==> src/rtl/popcount_accum_pkg.sv <==
// Shared widths and record layout for the popcount frame accumulator.
package popcount_accum_pkg;

   // Width of one bit-count result for a word of the given width.
   function automatic int cnt_w(input int width);
      return $clog2(width + 1);
   endfunction

   // Width needed for the sum of a whole frame of counts.
   function automatic int tot_w(input int width, input int frame_len);
      return $clog2(width * frame_len + 1);
   endfunction

   // Width needed to hold a frame length of 1..frame_len.
   function automatic int len_w(input int frame_len);
      return $clog2(frame_len + 1);
   endfunction

   localparam int DEF_WIDTH     = 8;
   localparam int DEF_FRAME_LEN = 4;
   localparam int DEF_CW        = $clog2(DEF_WIDTH + 1);
   localparam int DEF_TW        = $clog2(DEF_WIDTH * DEF_FRAME_LEN + 1);
   localparam int DEF_LW        = $clog2(DEF_FRAME_LEN + 1);

   // Frame record at the default parameterisation; the top builds the
   // same layout locally for whatever WIDTH/FRAME_LEN it is given.
   typedef struct packed {
      logic [DEF_TW-1:0] total;
      logic [DEF_CW-1:0] max;
      logic [DEF_LW-1:0] len;
   } frame_rec_t;

endpackage

==> src/rtl/popcount_accum_rec_fifo.sv <==
// Two-entry synchronous FIFO holding closed frame records.
// Occupancy is registered so full/empty never depend on same-cycle push/pop.
module rec_fifo #(
   parameter int REC_W = 8
) (
   input  logic             clk,
   input  logic             rst,
   input  logic             push,
   input  logic             pop,
   input  logic [REC_W-1:0] rec,
   output logic             full,
   output logic             empty,
   output logic [REC_W-1:0] head
);

   logic [REC_W-1:0] mem [2];
   logic             wr_ptr;
   logic             rd_ptr;
   logic [1:0]       count;
   logic             do_push;
   logic             do_pop;

   assign full    = (count == 2'd2);
   assign empty   = (count == 2'd0);
   assign do_push = push && !full;
   assign do_pop  = pop && !empty;
   assign head    = mem[rd_ptr];

   // Storage, pointers and occupancy; a simultaneous push and pop leaves occupancy unchanged.
   always_ff @(posedge clk) begin
      if (rst) begin
         mem[0] <= '0;
         mem[1] <= '0;
         wr_ptr <= 1'b0;
         rd_ptr <= 1'b0;
         count  <= 2'd0;
      end else begin
         if (do_push) begin
            mem[wr_ptr] <= rec;
            wr_ptr      <= ~wr_ptr;
         end
         if (do_pop) begin
            rd_ptr <= ~rd_ptr;
         end
         if (do_push && !do_pop) begin
            count <= count + 2'd1;
         end else if (!do_push && do_pop) begin
            count <= count - 2'd1;
         end
      end
   end

endmodule

==> src/rtl/popcount_accum.sv <==
// Frame accumulator for bit-count results: sums counts over a frame, tracks
// the largest count, and queues one {total, max, len} record per frame.
module popcount_accum
   import popcount_accum_pkg::*;
#(
   parameter int WIDTH     = 8,
   parameter int FRAME_LEN = 4,
   localparam int CW       = cnt_w(WIDTH),
   localparam int TW       = tot_w(WIDTH, FRAME_LEN),
   localparam int LW       = len_w(FRAME_LEN)
) (
   input  logic          clk,
   input  logic          rst,
   input  logic          in_valid,
   input  logic [CW-1:0] in_count,
   output logic          in_ready,
   input  logic          flush,
   output logic          out_valid,
   input  logic          out_ready,
   output logic [TW-1:0] out_total,
   output logic [CW-1:0] out_max,
   output logic [LW-1:0] out_len
);

   typedef struct packed {
      logic [TW-1:0] total;
      logic [CW-1:0] max;
      logic [LW-1:0] len;
   } rec_t;

   localparam int REC_W = $bits(rec_t);

   logic [TW-1:0] acc_total;
   logic [CW-1:0] acc_max;
   logic [LW-1:0] acc_len;

   logic [TW-1:0] next_total;
   logic [CW-1:0] next_max;
   logic [LW-1:0] next_len;
   logic          accept;
   logic          close;
   rec_t          close_rec;
   rec_t          head_rec;

   logic             fifo_full;
   logic             fifo_empty;
   logic             pop;
   logic [REC_W-1:0] fifo_head;

   assign in_ready  = !fifo_full;
   assign out_valid = !fifo_empty;
   assign pop       = out_valid && out_ready;
   assign accept    = in_valid && in_ready;

   // Post-accept view of the frame and the decision to close it this cycle.
   always_comb begin
      next_total = acc_total;
      next_max   = acc_max;
      next_len   = acc_len;
      if (accept) begin
         next_total = acc_total + TW'(in_count);
         next_max   = (in_count > acc_max) ? in_count : acc_max;
         next_len   = acc_len + LW'(1);
      end
      close = in_ready &&
              ((accept && (next_len == LW'(FRAME_LEN))) ||
               (flush && (next_len != '0)));
      close_rec.total = next_total;
      close_rec.max   = next_max;
      close_rec.len   = next_len;
   end

   // Running accumulators; a close hands the frame to the FIFO and starts afresh.
   always_ff @(posedge clk) begin
      if (rst || close) begin
         acc_total <= '0;
         acc_max   <= '0;
         acc_len   <= '0;
      end else if (accept) begin
         acc_total <= next_total;
         acc_max   <= next_max;
         acc_len   <= next_len;
      end
   end

   rec_fifo #(
      .REC_W (REC_W)
   ) u_fifo (
      .clk   (clk),
      .rst   (rst),
      .push  (close),
      .pop   (pop),
      .rec   (close_rec),
      .full  (fifo_full),
      .empty (fifo_empty),
      .head  (fifo_head)
   );

   assign head_rec  = rec_t'(fifo_head);
   assign out_total = head_rec.total;
   assign out_max   = head_rec.max;
   assign out_len   = head_rec.len;

endmodule

==> config.mk <==
export PLATFORM = ihp-sg13g2
export DESIGN_NAME = popcount_accum
export DESIGN_NICKNAME = d
export VERILOG_FILES = /design/src/rtl/popcount_accum_pkg.sv /design/src/rtl/popcount_accum_rec_fifo.sv /design/src/rtl/popcount_accum.sv
export SDC_FILE = /design/constraint.sdc
export NUM_CORES = 1
export LEC_CHECK = 0
export ABC_AREA = 1
export ABC_CLOCK_PERIOD_IN_PS = 1700
export BUFFER_PORTS_ARGS = -buffer_cell sg13g2_buf_4
export CORE_UTILIZATION = 35
export CTS_CLUSTER_SIZE = 8
export DETAILED_ROUTE_END_ITERATION = 12
export GPL_TIMING_DRIVEN = 0
export PLACE_DENSITY = 0.54
export SETUP_SLACK_MARGIN = 0.1
export SYNTH_ARGS = -nofsm -noshare
export SYNTH_HDL_FRONTEND = slang
export SYNTH_SLANG_ARGS = --single-unit
==> constraint.sdc <==
create_clock -name clk -period 1.7 [get_ports clk]
set_input_delay 0.34 -clock clk [delete_from_list [all_inputs] [get_ports clk]]
set_output_delay 0.34 -clock clk [all_outputs]
set_load 0.005 [all_outputs]
* Word-level counts from Yosys, hierarchy flattened
Memories as Yosys holds them, arrays and structs flattened. A register that Yosys moved wholly into a read port is not among the register bits.
Index checks and enable logic that the tools add are counted.
** Word-level totals
- Bits of input ports :: 9
- Output and inout port bits :: 15
- Flip-flop bits (word level) :: 17
- Memories kept :: 1
- Memory bits (writable) :: 26
- Word-level logic and storage cells :: 51
** Memories
- u_fifo.mem :: words 2, width 13, rd ports 1, clocked after Yosys merged registers in 1, write ports 2, RTL line popcount_accum_rec_fifo.sv:16 : logic [REC_W-1:0] mem [2];
** Operators by class
- Reductions and logical operators :: 19
- Eq/ne operators :: 2
- Magnitude comparators :: 1
- Bitwise operators :: 2
- Add/sub/neg operators :: 4
- Muxes and demuxes :: 16
** Operators by type and width (count)
- 13-bit 2-to-1 mux :: 1
- 13-bit OR reduction :: 1
- 1-bit logical AND :: 9
- 1-bit 2-to-1 mux :: 9
- 4-bit 2-to-1 mux :: 2
- 6-bit by 4-bit adder with 6-bit output :: 1
- 6-bit 2-to-1 mux :: 1
- 4-bit greater-than comparator :: 1
- 1-bit zero test :: 4
- 2-bit 2-to-1 mux :: 2
- 3-bit by 1-bit adder with 3-bit output (second input constant) :: 1
- 3-bit == test (second input constant) :: 1
- 3-bit 2-to-1 mux :: 1
- 3-bit nonzero test :: 1
- 2-bit by 1-bit adder with 2-bit output (second input constant) :: 1
- 2-bit == test (second input constant) :: 1
- 2-bit zero test :: 1
- 1-bit logical OR :: 2
- 1-bit inverter :: 2
- 2-bit nonzero test :: 1
- 2-bit by 1-bit subtractor with 2-bit output (second input constant) :: 1

* Logic depth before layout (Yosys ltp)
Gate-level depths: netlist of run 1.
- Depth after elaboration :: 14
- Gate-level depth with buffers :: 14

* Modules after synthesis
A second synthesis of run 1 with hierarchy kept.
** Unflattened totals
- Cells, all modules :: 269
- Area total of the unflattened synthesis :: 4187.6 um2
** Modules (own cells, without submodules)
- rec_fifo :: cells an instance 167, area an instance 2745.2 um2, instances 1
- popcount_accum :: cells an instance 102, area an instance 1442.4 um2, instances 1

* Worst setup path after synthesis of run 1
No wires, ideal clock.
- Kind :: input to register
- From :: in in_valid
- To :: reg u_fifo.wr_ptr
- Path buffers :: 1
- Arrival :: 1.172 ns
- Stages on the path :: 10
- Setup slack :: 0.399 ns
- Required time :: 1.570 ns
- Library setup time :: 0.130 ns
- Cell sequence :: nand4_1 -> xnor2_1 -> nand2_1 -> nand2_2 -> nand2_2 -> nand2_2 -> nor3_2 -> buf_8 -> inv_1 -> o21ai_1
** Between the ends
- Longest elaborated chain between the ends :: 7
** RTL lines
- start, declared :: RTL line popcount_accum.sv:14 : input logic in_valid,
- 1-bit logical AND * :: RTL line popcount_accum.sv:53 : assign accept = in_valid && in_ready;
- 3-bit 2-to-1 mux :: RTL line popcount_accum.sv:60 : if (accept) begin
- 3-bit == test / 3-bit nonzero test (equally long branches) :: RTL line popcount_accum.sv:66, popcount_accum.sv:67
- 1-bit logical AND, on equally long branches :: RTL line popcount_accum.sv:66, popcount_accum.sv:67
- 1-bit logical OR * :: RTL line popcount_accum.sv:66 : ((accept && (next_len == LW'(FRAME_LEN))) ||
- 1-bit logical AND * :: RTL line popcount_accum.sv:65 : close = in_ready &&
- 1-bit logical AND * :: RTL line popcount_accum_rec_fifo.sv:25 : assign do_push = push && !full;
- end signal, assigned :: RTL line popcount_accum_rec_fifo.sv:40 : wr_ptr <= ~wr_ptr;
- end, declared :: RTL line popcount_accum_rec_fifo.sv:17 : logic wr_ptr;
Mark *: on every way between the ends. The rest lies on a longest branch, timed or not.
A chain may end at the register's enable or synchronous reset.

==> summary.txt, run 1 <==
Synth
  • Most frequent cell after synthesis: nand2_1
  • Synthesis warning total: 1
  • Sequential-to-total area share from yosys stat: a little over half
  • Synthesized area: about 4100 um2
  • Post-synthesis cell type count: 22
  • Cell accounting for the most synthesized area: dfrbpq_1
  • #FFs+latches synth: 44
  • Syn avg cell area: between 15 and 20 um2
  • Top cells by area, synth: dfrbpq_1 53%, nand2_1 16%, mux2_1 5.8%, nand2_2 3.8%, o21ai_1 2.9%
  • Ys flop type: dfrbpq_1
  • Synth top area share: about 53%
  • Mapped Cells: between 200 and 300
  • Commonest cells post-synth: 89 x nand2_1, 44 x dfrbpq_1, 17 x inv_1

STA
  • Final Hold Viols: 0
  • FMAX: 0.6900 GHz
  • Final Setup Violations: 0
  • Tmin final: 1.449 ns
  • Worst Skew: around 0.0041 ns
  • RSZ-0062 raised after global routing: true
  • Hold_ws: around 0.27 ns
  • Final worst slack: 0.2506 ns
  • Slew margin rel.: about nine tenths
  • Final cycle utilization of the critical path: between 80% and 90%
  • Max-fanout violation count: 0
  • Tightest Pin Transition: roughly 0.27 ns
  • Slew Limit Fails: 0
  • Final setup TNS: 0 ns

Die
  • Die width: 142.7 um
  • Die Y: about 140 um
  • Starting Density: a little over a third
  • Core area: ~11000 um2
  • Tap cells: 0
  • IO Count: 24
  • Core Rows: 28
  • Die area: 20360 um2

Drt
  • Total Wirelength: 6833 um
  • Iteration-0 DRC Markers: ~40
  • Via Count: between 1500 and 2000
  • Avg Vias per Cell: between 4 and 5
  • TritonRoute pass-1 iters: 4
  • Wire length on Metal2: 3736 um
  • Final ANT Viol Nets: 0
  • DRC: 0
  • Detail Route Metal4 WL: roughly 42 um
  • Wire per inst: 19.09 um
  • Metal3 wire length: between 3000 and 4000 um

Finish
  • Fin area: around 5100 um2
  • Final #Nets: roughly 370
  • Area Growth Syn to Fin: 26.37%
  • Fin util: a little under half
  • N_diodes: 0
  • Fraction of layout cells with a size suffix above 1: 19.27%

Clock network
  • CTS tree: built
  • Skew-Pair Late Insertion Delay: 0.23 ns
  • H-tree levels: 3
  • Max clock buf depth: 2
  • Worst-path clk slew: approximately 0.050 ns
  • CTS Hold Buffers Added: 0
  • CTS buffer count: 9
  • Root Driver: buf_4
  • Clock sink total: 44

Power and ir drop
  • Pwr Density: around 430 nW/um2
  • Worst VDD drop: ~2900 uV
  • Leak: around 0.41 uW

GRT
  • Initial antenna violation count: 0
  • Largest net degree at the start of global routing: 9
  • Vias in the first global route: between 1500 and 2000
  • Grt total ovfl: 0
  • Global-route wire length before repair: approximately 11000 um
  • Total track usage: under 10%

Worst setup path
  • Req. time, crit path: 1.82 ns
  • Crit-path cells: inv_4 -> nand2_2 -> nand2_2 -> nand2b_1 -> nand2_2 -> nor2b_2 -> nand2_1 -> nand2_2 -> a21oi_2 -> a21oi_2 -> buf_8 -> buf_4 -> nand2_1 -> nand2_1
  • Largest fanout on the critical path: 8
  • Crit. End Element: register
  • FF-to-FF setup slack: 0.25 ns
  • Crit path launch type: register
  • Critical path class: reg -> reg
  • CP max stage cell: dfrbpq_2
  • Worst Path Arrival: 1.57 ns
  • Top cell by count, worst path: nand2_2
  • Max stage delay on crit path: about 0.2 ns

Place
  • Pre-CTS WS: -0.1908 ns
  • Port-buffer cells: 23
  • Placer Congestion: 0.4526
  • DP Area: approximately 4700 um2
  • HPWL after DPL: between 5000 and 6000 um

Flow run
  • Maxcap violations: 0

Min path
  • HP Class: in -> reg

Run status
  • Status: finished clean
==> worst max-delay path, delay by kind of cell, from the launching register on <==
kind | cells | cell delay (ns)
buffers and inverters | 3 | 0.25
AOI/OAI and AO/OA | 2 | 0.24
DFF | 1 | 0.20
and+or+nand+nor | 9 | 0.64
==> final cells by class <==
type | instances | area (um2)
fill | 722 | 6200
sequential | 44 | 2157
multi-input combinational | 184 | 1735
timing repair buffer | 49 | 575.2
tie | 44 | 319.3
clock buffer | 9 | 130.6
inverter | 18 | 103.4
buffer | 6 | 87.09
clock inverter | 4 | 21.77
==> routing by layer <==
layer / vias up / part of all wire [%] / global-route usage (%)
Metal3: 11 / 45 / 8.189
Metal2: 730 / 55 / 12.28
Metal4: 0 / 0.61 / 0
Metal1: 997 / - / -
Metal5: - / 0 / 0
==> cell usage in the layout (no fill, tap or decap) <==
| cell | count |
|---|---|
| o21ai_1 | 13 |
| dfrbpq_2 | 1 |
| nand2_2 | 17 |
| inv_4 | 1 |
| a21oi_1 | 7 |
| nand2b_1 | 3 |
| nand4_1 | 2 |
| nor2b_1 | 11 |
| dfrbpq_1 | 43 |
| xnor2_1 | 5 |
| a21oi_2 | 3 |
| nand3_1 | 5 |
| mux2_1 | 13 |
| nor2_1 | 11 |
| inv_1 | 21 |
| nand2_1 | 86 |
| xor2_1 | 5 |
| buf_1 | 20 |
| nor2b_2 | 1 |
| buf_4 | 35 |
| buf_8 | 4 |
| tiehi | 44 |
| buf_2 | 5 |
| nor3_2 | 2 |
==> cells by family (layout without fill, tap and decap cells) <==
| group | Yosys count | count (layout) | share of synthesized area (%) |
|---|---|---|---|
| DFF | 44 | 44 | 53.11 |
| buffers and inverters | 24 | 86 | 4.470 |
| and+or+nand+nor | 138 | 138 | 27.45 |
| other | 1 | 44 | 0.1788 |
| AOI/OAI and AO/OA | 23 | 23 | 5.409 |
| xor gates and xnor gates | 10 | 10 | 3.576 |
| muxes | 13 | 13 | 5.811 |
==> what timing repair did <==
| action | in CTS | in global routing |
|---|---|---|
| setup buffers | 4 | 16 |
| resized for setup | 9 | 11 |
| endpoints found under the setup margin | 25 | 36 |
| endpoints found under the hold margin | 0 | 0 |
| pin swaps | 4 | 9 |
==> power by group <==
| group | internal, uW | switching (uW) |
|---|---|---|
| logic | 130 | 141 |
| clock network | 202 | 243 |
| registers | 1470 | 21.4 |
| total | 1800 | 406 |
==> through the flow <==
stage	cells	total power [uW]
2_1_floorplan	296	1661
3_3_place_gp	319	1740
3_5_place_dp	325	1752
4_1_cts	342	2205
5_1_grt	358	2303
6_report	358	2204
==> path summary, 6_finish.rpt <==
| path | from | endpoint | cells after the start |
|---|---|---|---|
| max reg2reg | u_fifo.count[0]$_SDFFE_PP0P_ | u_fifo.mem[1][8]$_SDFFCE_PN0P_ | 14 |
| min | rst | u_fifo.rd_ptr$_SDFFE_PP0P_ | 2 |
| max | u_fifo.count[0]$_SDFFE_PP0P_ | u_fifo.mem[1][8]$_SDFFCE_PN0P_ | 14 |
| min reg2reg | u_fifo.mem[0][3]$_SDFFCE_PN0P_ | u_fifo.mem[0][3]$_SDFFCE_PN0P_ | 2 |
==> state kept, by name, summed over array words and instances (netlist names), named ones only <==
register	flops
u_fifo.wr_ptr	1
acc_len	3
acc_total	6
u_fifo.count	2
u_fifo.rd_ptr	1
acc_max	4
u_fifo.mem	26
(Power assumes the default switching activity.)
==> run 2, diff against run 1 <==
- SYNTH_HIERARCHICAL: default -> 1
==> run 2 against run 1 <==
Setup slack got worse by 0.34 ns. The flow now finishes with violations (setup timing). Via count increased by 26%. Power increased by 17%. Largest power group unchanged. Combinational power increased by 120%. Non-clock buffer count increased by 59.
==> summary.txt, run 2 <==
Run status
  • Status: complete, but fails checks
  • Failing checks: setup timing

Clock network
  • Worst-path clk slew: around 0.040 ns
  • Skew-Pair Late Insertion Delay: 0.24 ns
  • Max clock buf depth: 2
  • CTS tree: built
  • Clock sink total: 44
  • CTS buffer count: 9
  • H-tree levels: 3
  • Root Driver: buf_4

Place
  • Post-Place Cells: 344
  • Pre-CTS WS: -0.4217 ns
  • Placer Congestion: 0.4637
  • DP Area: around 4900 um2
  • HPWL after DPL: roughly 5800 um
  • Port-buffer cells: 23

Drt
  • Via Count: about 2200
  • Wire per inst: ~22 um
  • DRC: 0
  • TritonRoute pass-1 iters: 4
  • Avg Vias per Cell: ~5
  • Final ANT Viol Nets: 0
  • Iteration-0 DRC Markers: around 160
  • Detail Route Metal4 WL: between 400 and 500 um
  • Total Wirelength: just over 9000 um
  • Wire length on Metal2: between 5000 and 6000 um
  • Metal3 wire length: 3896 um

STA
  • Tightest Pin Transition: between 0.2 and 0.25 ns
  • Tmin final: around 1.8 ns
  • FMAX: around 0.56 GHz
  • Final Setup Violations: 25
  • Final cycle utilization of the critical path: 105.3%
  • Max-fanout violation count: 0
  • RSZ-0062 raised after global routing: true
  • Worst Skew: 0.005008 ns
  • Final worst slack: -0.08946 ns
  • Slew margin rel.: between 90% and 100%
  • Final Hold Viols: 0
  • Slew Limit Fails: 0

Die
  • Core Rows: 28
  • Starting Density: 36.31%
  • IO Count: 24
  • Die area: 20850 um2
  • Die width: approximately 140 um
  • Die Y: approximately 140 um
  • Core area: ~12000 um2
  • Tap cells: 0

Worst setup path
  • FF-to-FF path depth: 22
  • Largest fanout on the critical path: 3
  • Crit path buffers/inverters: 18
  • FF-to-FF setup slack: -0.09 ns
  • R2R Path End: u_fifo/wr_ptr$_SDFFE_PP0P_
  • Worst Path Arrival: 1.91 ns
  • Req. time, crit path: 1.82 ns
  • Reg-to-reg startpoint: u_fifo/count[0]$_SDFFE_PP0P_
  • Crit-path cells: inv_4 -> nand2_2 -> buf_2 -> buf_2 -> buf_1 -> buf_1 -> buf_1 -> buf_2 -> buf_1 -> buf_1 -> buf_1 -> buf_1 -> buf_1 -> buf_1 -> buf_2 -> buf_2 -> buf_1 -> buf_2 -> nand2_2 -> buf_1 -> nand2_2 -> a21oi_2
  • Crit path launch type: register
  • Critical path class: reg -> reg
  • Cell family with most CP delay: buffers and inverters
  • Max stage delay on crit path: approximately 0.2 ns
  • CP max stage cell: dfrbpq_2
  • Crit. End Element: register
  • Top cell by count, worst path: buf_1

Finish
  • Area Growth Syn to Fin: 41.77%
  • Largest regs: u_fifo/mem x26, acc_total x6, acc_max x4
  • N_diodes: 0
  • Max FFs per register: 26
  • Fin util: between 50 and 60%
  • Fin area: a little under 6000 um2
  • Biggest register: u_fifo/mem
  • Sequential cell area: about 2200 um2
  • Commonest non-fill, non-tap cell in the layout: buf_1
  • Commonest non-fill, non-tap cells in the layout: 62 x buf_1, 59 x nand2_1, 44 x tiehi
  • Final #Nets: ~440
  • Area of the multi-input gates: roughly 1900 um2
  • Fraction of layout cells with a size suffix above 1: 23.60%
  • Final cell count without fillers: ~430
  • Filler instances: slightly below 700

GRT
  • Vias in the first global route: roughly 2100
  • Grt total ovfl: 0
  • Total track usage: 5.948%
  • Global-route wire length before repair: between 10000 and 15000 um
  • Largest net degree at the start of global routing: 9
  • Initial antenna violation count: 0

Min path
  • WHS Endpoint: u_fifo/wr_ptr$_SDFFE_PP0P_
  • Hold Crit Depth: 2
  • HP Class: in -> reg
  • Hold Crit Start: rst

Power and ir drop
  • Clock share of power: approximately 17%
  • Leak: 0.3830 uW
  • Internal: ~2000 uW
  • Seq pwr share: 59.8%
  • Switching share of power: around 22%
  • Worst VDD drop: between 6000 and 7000 uV
  • Comb power frac: 22.9%
  • Switching power: 570.0 uW
  • Pwr Density: ~430 nW/um2

Flow run
  • Maxcap violations: 0

Synth
  • Most frequent cell after synthesis: nand2_1
  • Mapped Cells: about 270
  • Synthesis warning total: 4
  • Synth top area share: between 50% and 60%
  • Syn avg cell area: 15.57 um2
  • Commonest cells post-synth: 81 x nand2_1, 44 x dfrbpq_1, 30 x nand3_1
  • Cell accounting for the most synthesized area: dfrbpq_1
  • #FFs+latches synth: 44
  • Top cells by area, synth: dfrbpq_1 51%, nand2_1 14%, nand3_1 6.5%, mux2_1 5.6%, nor2_1 2.6%
  • Post-synthesis cell type count: 26
  • Ys flop type: dfrbpq_1
  • Synthesized area: 4188 um2
  • Sequential-to-total area share from yosys stat: between 50 and 60%
## run 2: timing repair
action / 4_1_cts / 5_1_grt
gates resized for setup: 24 / 52
setup endpoints to repair: 37 / 37
setup buffers: 56 / 15
pin swaps: 7 / 10
hold buffers: 0 / 0
## run 2: worst max path at each step
| stage | from | endpoint | slack (ns) | cells past startpoint |
|---|---|---|---|---|
| after floorplan | u_fifo/count[0]$_SDFFE_PP0P_ | u_fifo/mem[0][4]$_SDFFCE_PN0P_ | 0.13 | 19 |
| after global placement | u_fifo/count[0]$_SDFFE_PP0P_ | u_fifo/mem[0][3]$_SDFFCE_PN0P_ | -0.23 | 19 |
| after detailed placement | u_fifo/count[0]$_SDFFE_PP0P_ | u_fifo/mem[0][3]$_SDFFCE_PN0P_ | -0.42 | 20 |
| after CTS | u_fifo/count[0]$_SDFFE_PP0P_ | u_fifo/mem[0][2]$_SDFFCE_PN0P_ | 0.06 | 23 |
| after global routing | u_fifo/count[0]$_SDFFE_PP0P_ | u_fifo/mem[1][2]$_SDFFCE_PN0P_ | -0.20 | 23 |
| final | u_fifo/count[0]$_SDFFE_PP0P_ | u_fifo/wr_ptr$_SDFFE_PP0P_ | -0.09 | 22 |
## run 2: metrics by stage
step	total power [uW]	hold slack (ns)	TNS, ns
final	2579	0.2540	-0.9412
after global placement	1941	0.2792	-4.618
after global routing	2691	0.2292	-3.775
after detailed placement	1955	0.2803	-7.093
after CTS	2483	0.2360	0
after floorplan	1810	0.2633	0
## run 2: layout make-up
cell class	instances	share of cell area [%]
sequential	44	36.37
multi-input combinational	191	31.23
timing repair buffer	104	19.22
tie	44	5.379
inverter	22	2.842
buffer	10	2.384
clock buffer	9	2.200
clock inverter	4	0.3667
## run 2: power groups by stage
stage | registers (uW) | clock network (uW) | logic (uW)
after floorplan | 1550 | 0 | 258
after global placement | 1560 | 0 | 380
after detailed placement | 1560 | 0 | 393
after CTS | 1540 | 460 | 480
after global routing | 1550 | 500 | 644
final | 1540 | 446 | 589
## run 2: routing by layer
metal   global-route usage, %  up-vias  part of all wire, %
Metal1                      -     1165                    -
Metal2                  14.59      966                   54
Metal3                  9.572       66                   42
Metal4                 0.2629        0                  4.5
Metal5                      0        -                    0
## run 2: logic make-up after synthesis
family | Yosys count | synth area share [%]
other | 2 | 0.3466
AOI/OAI and AO/OA | 20 | 4.851
buffers and inverters | 32 | 5.936
DFF | 44 | 51.47
and+or+nand+nor | 148 | 28.29
xor gates and xnor gates | 10 | 3.466
muxes | 13 | 5.633
==> run 3, diff against run 2 <==
- ABC_CLOCK_PERIOD_IN_PS: 1700 -> 1600
- PLACE_DENSITY: 0.54 -> 0.56
- clock period: 1.7 -> 1.6 ns (I/O delays scaled with it)
==> run 3 against run 2 <==
Clock skew is 0.0029 ns higher. Routed wire length decreased by 5.1%. First-iteration DRC count fell by 29%. Highest routed layer unchanged. Global-route usage decreased by 0.066 points. Combinational power grew 8.5%. Hold slack worse by 0.015 ns. Utilization up 0.17 points. The run still ends with setup timing unresolved.
==> summary.txt, run 3 (same netlist as run 2, synthesis figures left out) <==
Run status
  • Status: complete, but fails checks
  • Failing checks: setup timing

Worst setup path
  • FF-to-FF path depth: 21
  • Largest fanout on the critical path: 3
  • Worst setup startpoint: u_fifo/count[0]$_SDFFE_PP0P_
  • FF-to-FF setup slack: -0.08 ns
  • Critical Path End: u_fifo/mem[1][2]$_SDFFCE_PN0P_
  • Worst Path Arrival: ~1.8 ns
  • Crit path launch type: register
  • Max stage delay on crit path: around 0.21 ns
  • Crit path buffers/inverters: 15
  • Critical path depth: 21
  • Reg-to-reg startpoint: u_fifo/count[0]$_SDFFE_PP0P_
  • Req. time, crit path: between 1.5 and 2 ns
  • R2R Path End: u_fifo/mem[1][2]$_SDFFCE_PN0P_
  • Cell family with most CP delay: buffers and inverters
  • CP max stage cell: dfrbpq_2
  • Crit. End Element: register
  • Crit-path cells: inv_4 -> nand2_2 -> inv_4 -> inv_8 -> nand3_1 -> nor2b_2 -> xnor2_1 -> buf_1 -> buf_1 -> buf_1 -> buf_1 -> buf_2 -> buf_2 -> buf_2 -> buf_1 -> buf_1 -> buf_2 -> buf_8 -> inv_4 -> nand2_2 -> nand2_1
  • Top cell by count, worst path: buf_1
  • Critical path class: reg -> reg

STA
  • Worst Skew: 0.007889 ns
  • Final worst slack: -0.08232 ns
  • FMAX: ~0.6 GHz
  • Tightest Pin Transition: 0.2846 ns
  • Max-fanout violation count: 0
  • Final cycle utilization of the critical path: 105.1%
  • Final Hold Viols: 0
  • Slew Limit Fails: 0
  • Final Setup Violations: 27
  • Slew margin rel.: 88.65%
  • Tmin final: 1.682 ns
  • RSZ-0062 raised after global routing: true
  • Final setup TNS: -1.023 ns

Drt
  • Iteration-0 DRC Markers: 111
  • TritonRoute pass-1 iters: 4
  • Wire per inst: approximately 21 um
  • Final ANT Viol Nets: 0
  • Avg Vias per Cell: about 4.9
  • DRC: 0
  • Total Wirelength: between 8000 and 9000 um
  • Via Count: ~2100

Clock network
  • Worst-path clk slew: ~0.040 ns
  • H-tree levels: 3
  • Max clock buf depth: 2
  • CTS Hold Buffers Added: 0
  • Skew-Pair Late Insertion Delay: 0.24 ns
  • Clock sink total: 44
  • Root Driver: buf_4
  • CTS tree: built
  • CTS buffer count: 9

Die
  • Tap cells: 0
  • Core area: approximately 12000 um2
  • IO Count: 24
  • Die Y: about 140 um
  • Starting Density: a little over a third
  • Die width: approximately 140 um
  • Die area: approximately 21000 um2
  • Core Rows: 28

Place
  • HPWL after DPL: around 6000 um
  • Pre-CTS WS: -0.4122 ns
  • DP Area: approximately 4900 um2
  • Port-buffer cells: 23
  • Placer Congestion: around 0.46

Finish
  • Commonest non-fill, non-tap cells in the layout: 52 x buf_1, 51 x nand2_1, 44 x tiehi
  • Fin area: roughly 6000 um2
  • Final #Nets: ~420
  • Area Growth Syn to Fin: 42.24%
  • Biggest register: u_fifo/mem
  • Commonest non-fill, non-tap cell in the layout: buf_1
  • Fraction of layout cells with a size suffix above 1: a little over a quarter
  • Fin util: 51.65%
  • Largest regs: u_fifo/mem x26, acc_total x6, acc_max x4
  • N_diodes: 0
  • Max FFs per register: 26

Power and ir drop
  • Pwr Density: ~460 nW/um2
  • Worst VDD drop: 3952 uV
  • Total power: between 2000 and 3000 uW
  • Leak: 0.3847 uW

GRT
  • Global-route wire length before repair: 13490 um
  • Initial antenna violation count: 0
  • Largest net degree at the start of global routing: 9
  • Grt total ovfl: 0
  • Total track usage: between 5 and 6%
  • Vias in the first global route: ~2100

Flow run
  • Maxcap violations: 0

Min path
  • HP Class: in -> reg
-- run 3: per-layer routing --
metal	global-route usage, %	vias up	wire length, um	part of all wire (%)
Metal5	0	-	0	0
Metal4	0.2410	0	181	2.0
Metal3	9.159	30	3750	42
Metal2	14.86	868	4933	56
Metal1	-	1153	-	-
-- run 3: cell type report --
type | instances | area, um2
buffer | 10 | 156.0
clock buffer | 12 | 152.4
clock inverter | 4 | 21.77
fill | 665 | 5576
inverter | 22 | 159.7
multi-input combinational | 191 | 1889
sequential | 44 | 2159
tie | 44 | 319.3
timing repair buffer | 92 | 1100
-- run 3: how the worst min path moves through the flow --
stage	from	endpoint	slack (ns)	cells after the start
3_3_place_gp	u_fifo/rd_ptr$_SDFFE_PP0P_	register	0.28	1
2_1_floorplan	u_fifo/rd_ptr$_SDFFE_PP0P_	register	0.26	1
4_1_cts	rst	u_fifo/wr_ptr$_SDFFE_PP0P_	0.23	2
6_report	rst	u_fifo/wr_ptr$_SDFFE_PP0P_	0.24	2
3_5_place_dp	u_fifo/rd_ptr$_SDFFE_PP0P_	register	0.27	1
5_1_grt	rst	u_fifo/wr_ptr$_SDFFE_PP0P_	0.21	2
-- run 3: what timing repair did --
action / in CTS / in global routing
endpoints found under the hold margin: 0 / 0
setup buffers: 53 / 6
gates resized for setup: 52 / 28
pin swaps: 12 / 12
setup endpoints to repair: 43 / 47
-- run 3: stage by stage --
stage	hold WS (ns)	instances
global route	0.2122	419
floorplan	0.2633	311
detailed placement	0.2713	344
finish	0.2390	419
CTS	0.2298	413
global placement	0.2767	334
-- run 3: power by group --
part / switching, uW / internal, uW
Clock: 256 / 235
Combinational: 306 / 333
Sequential: 34.2 / 1600
Total: 596 / 2170
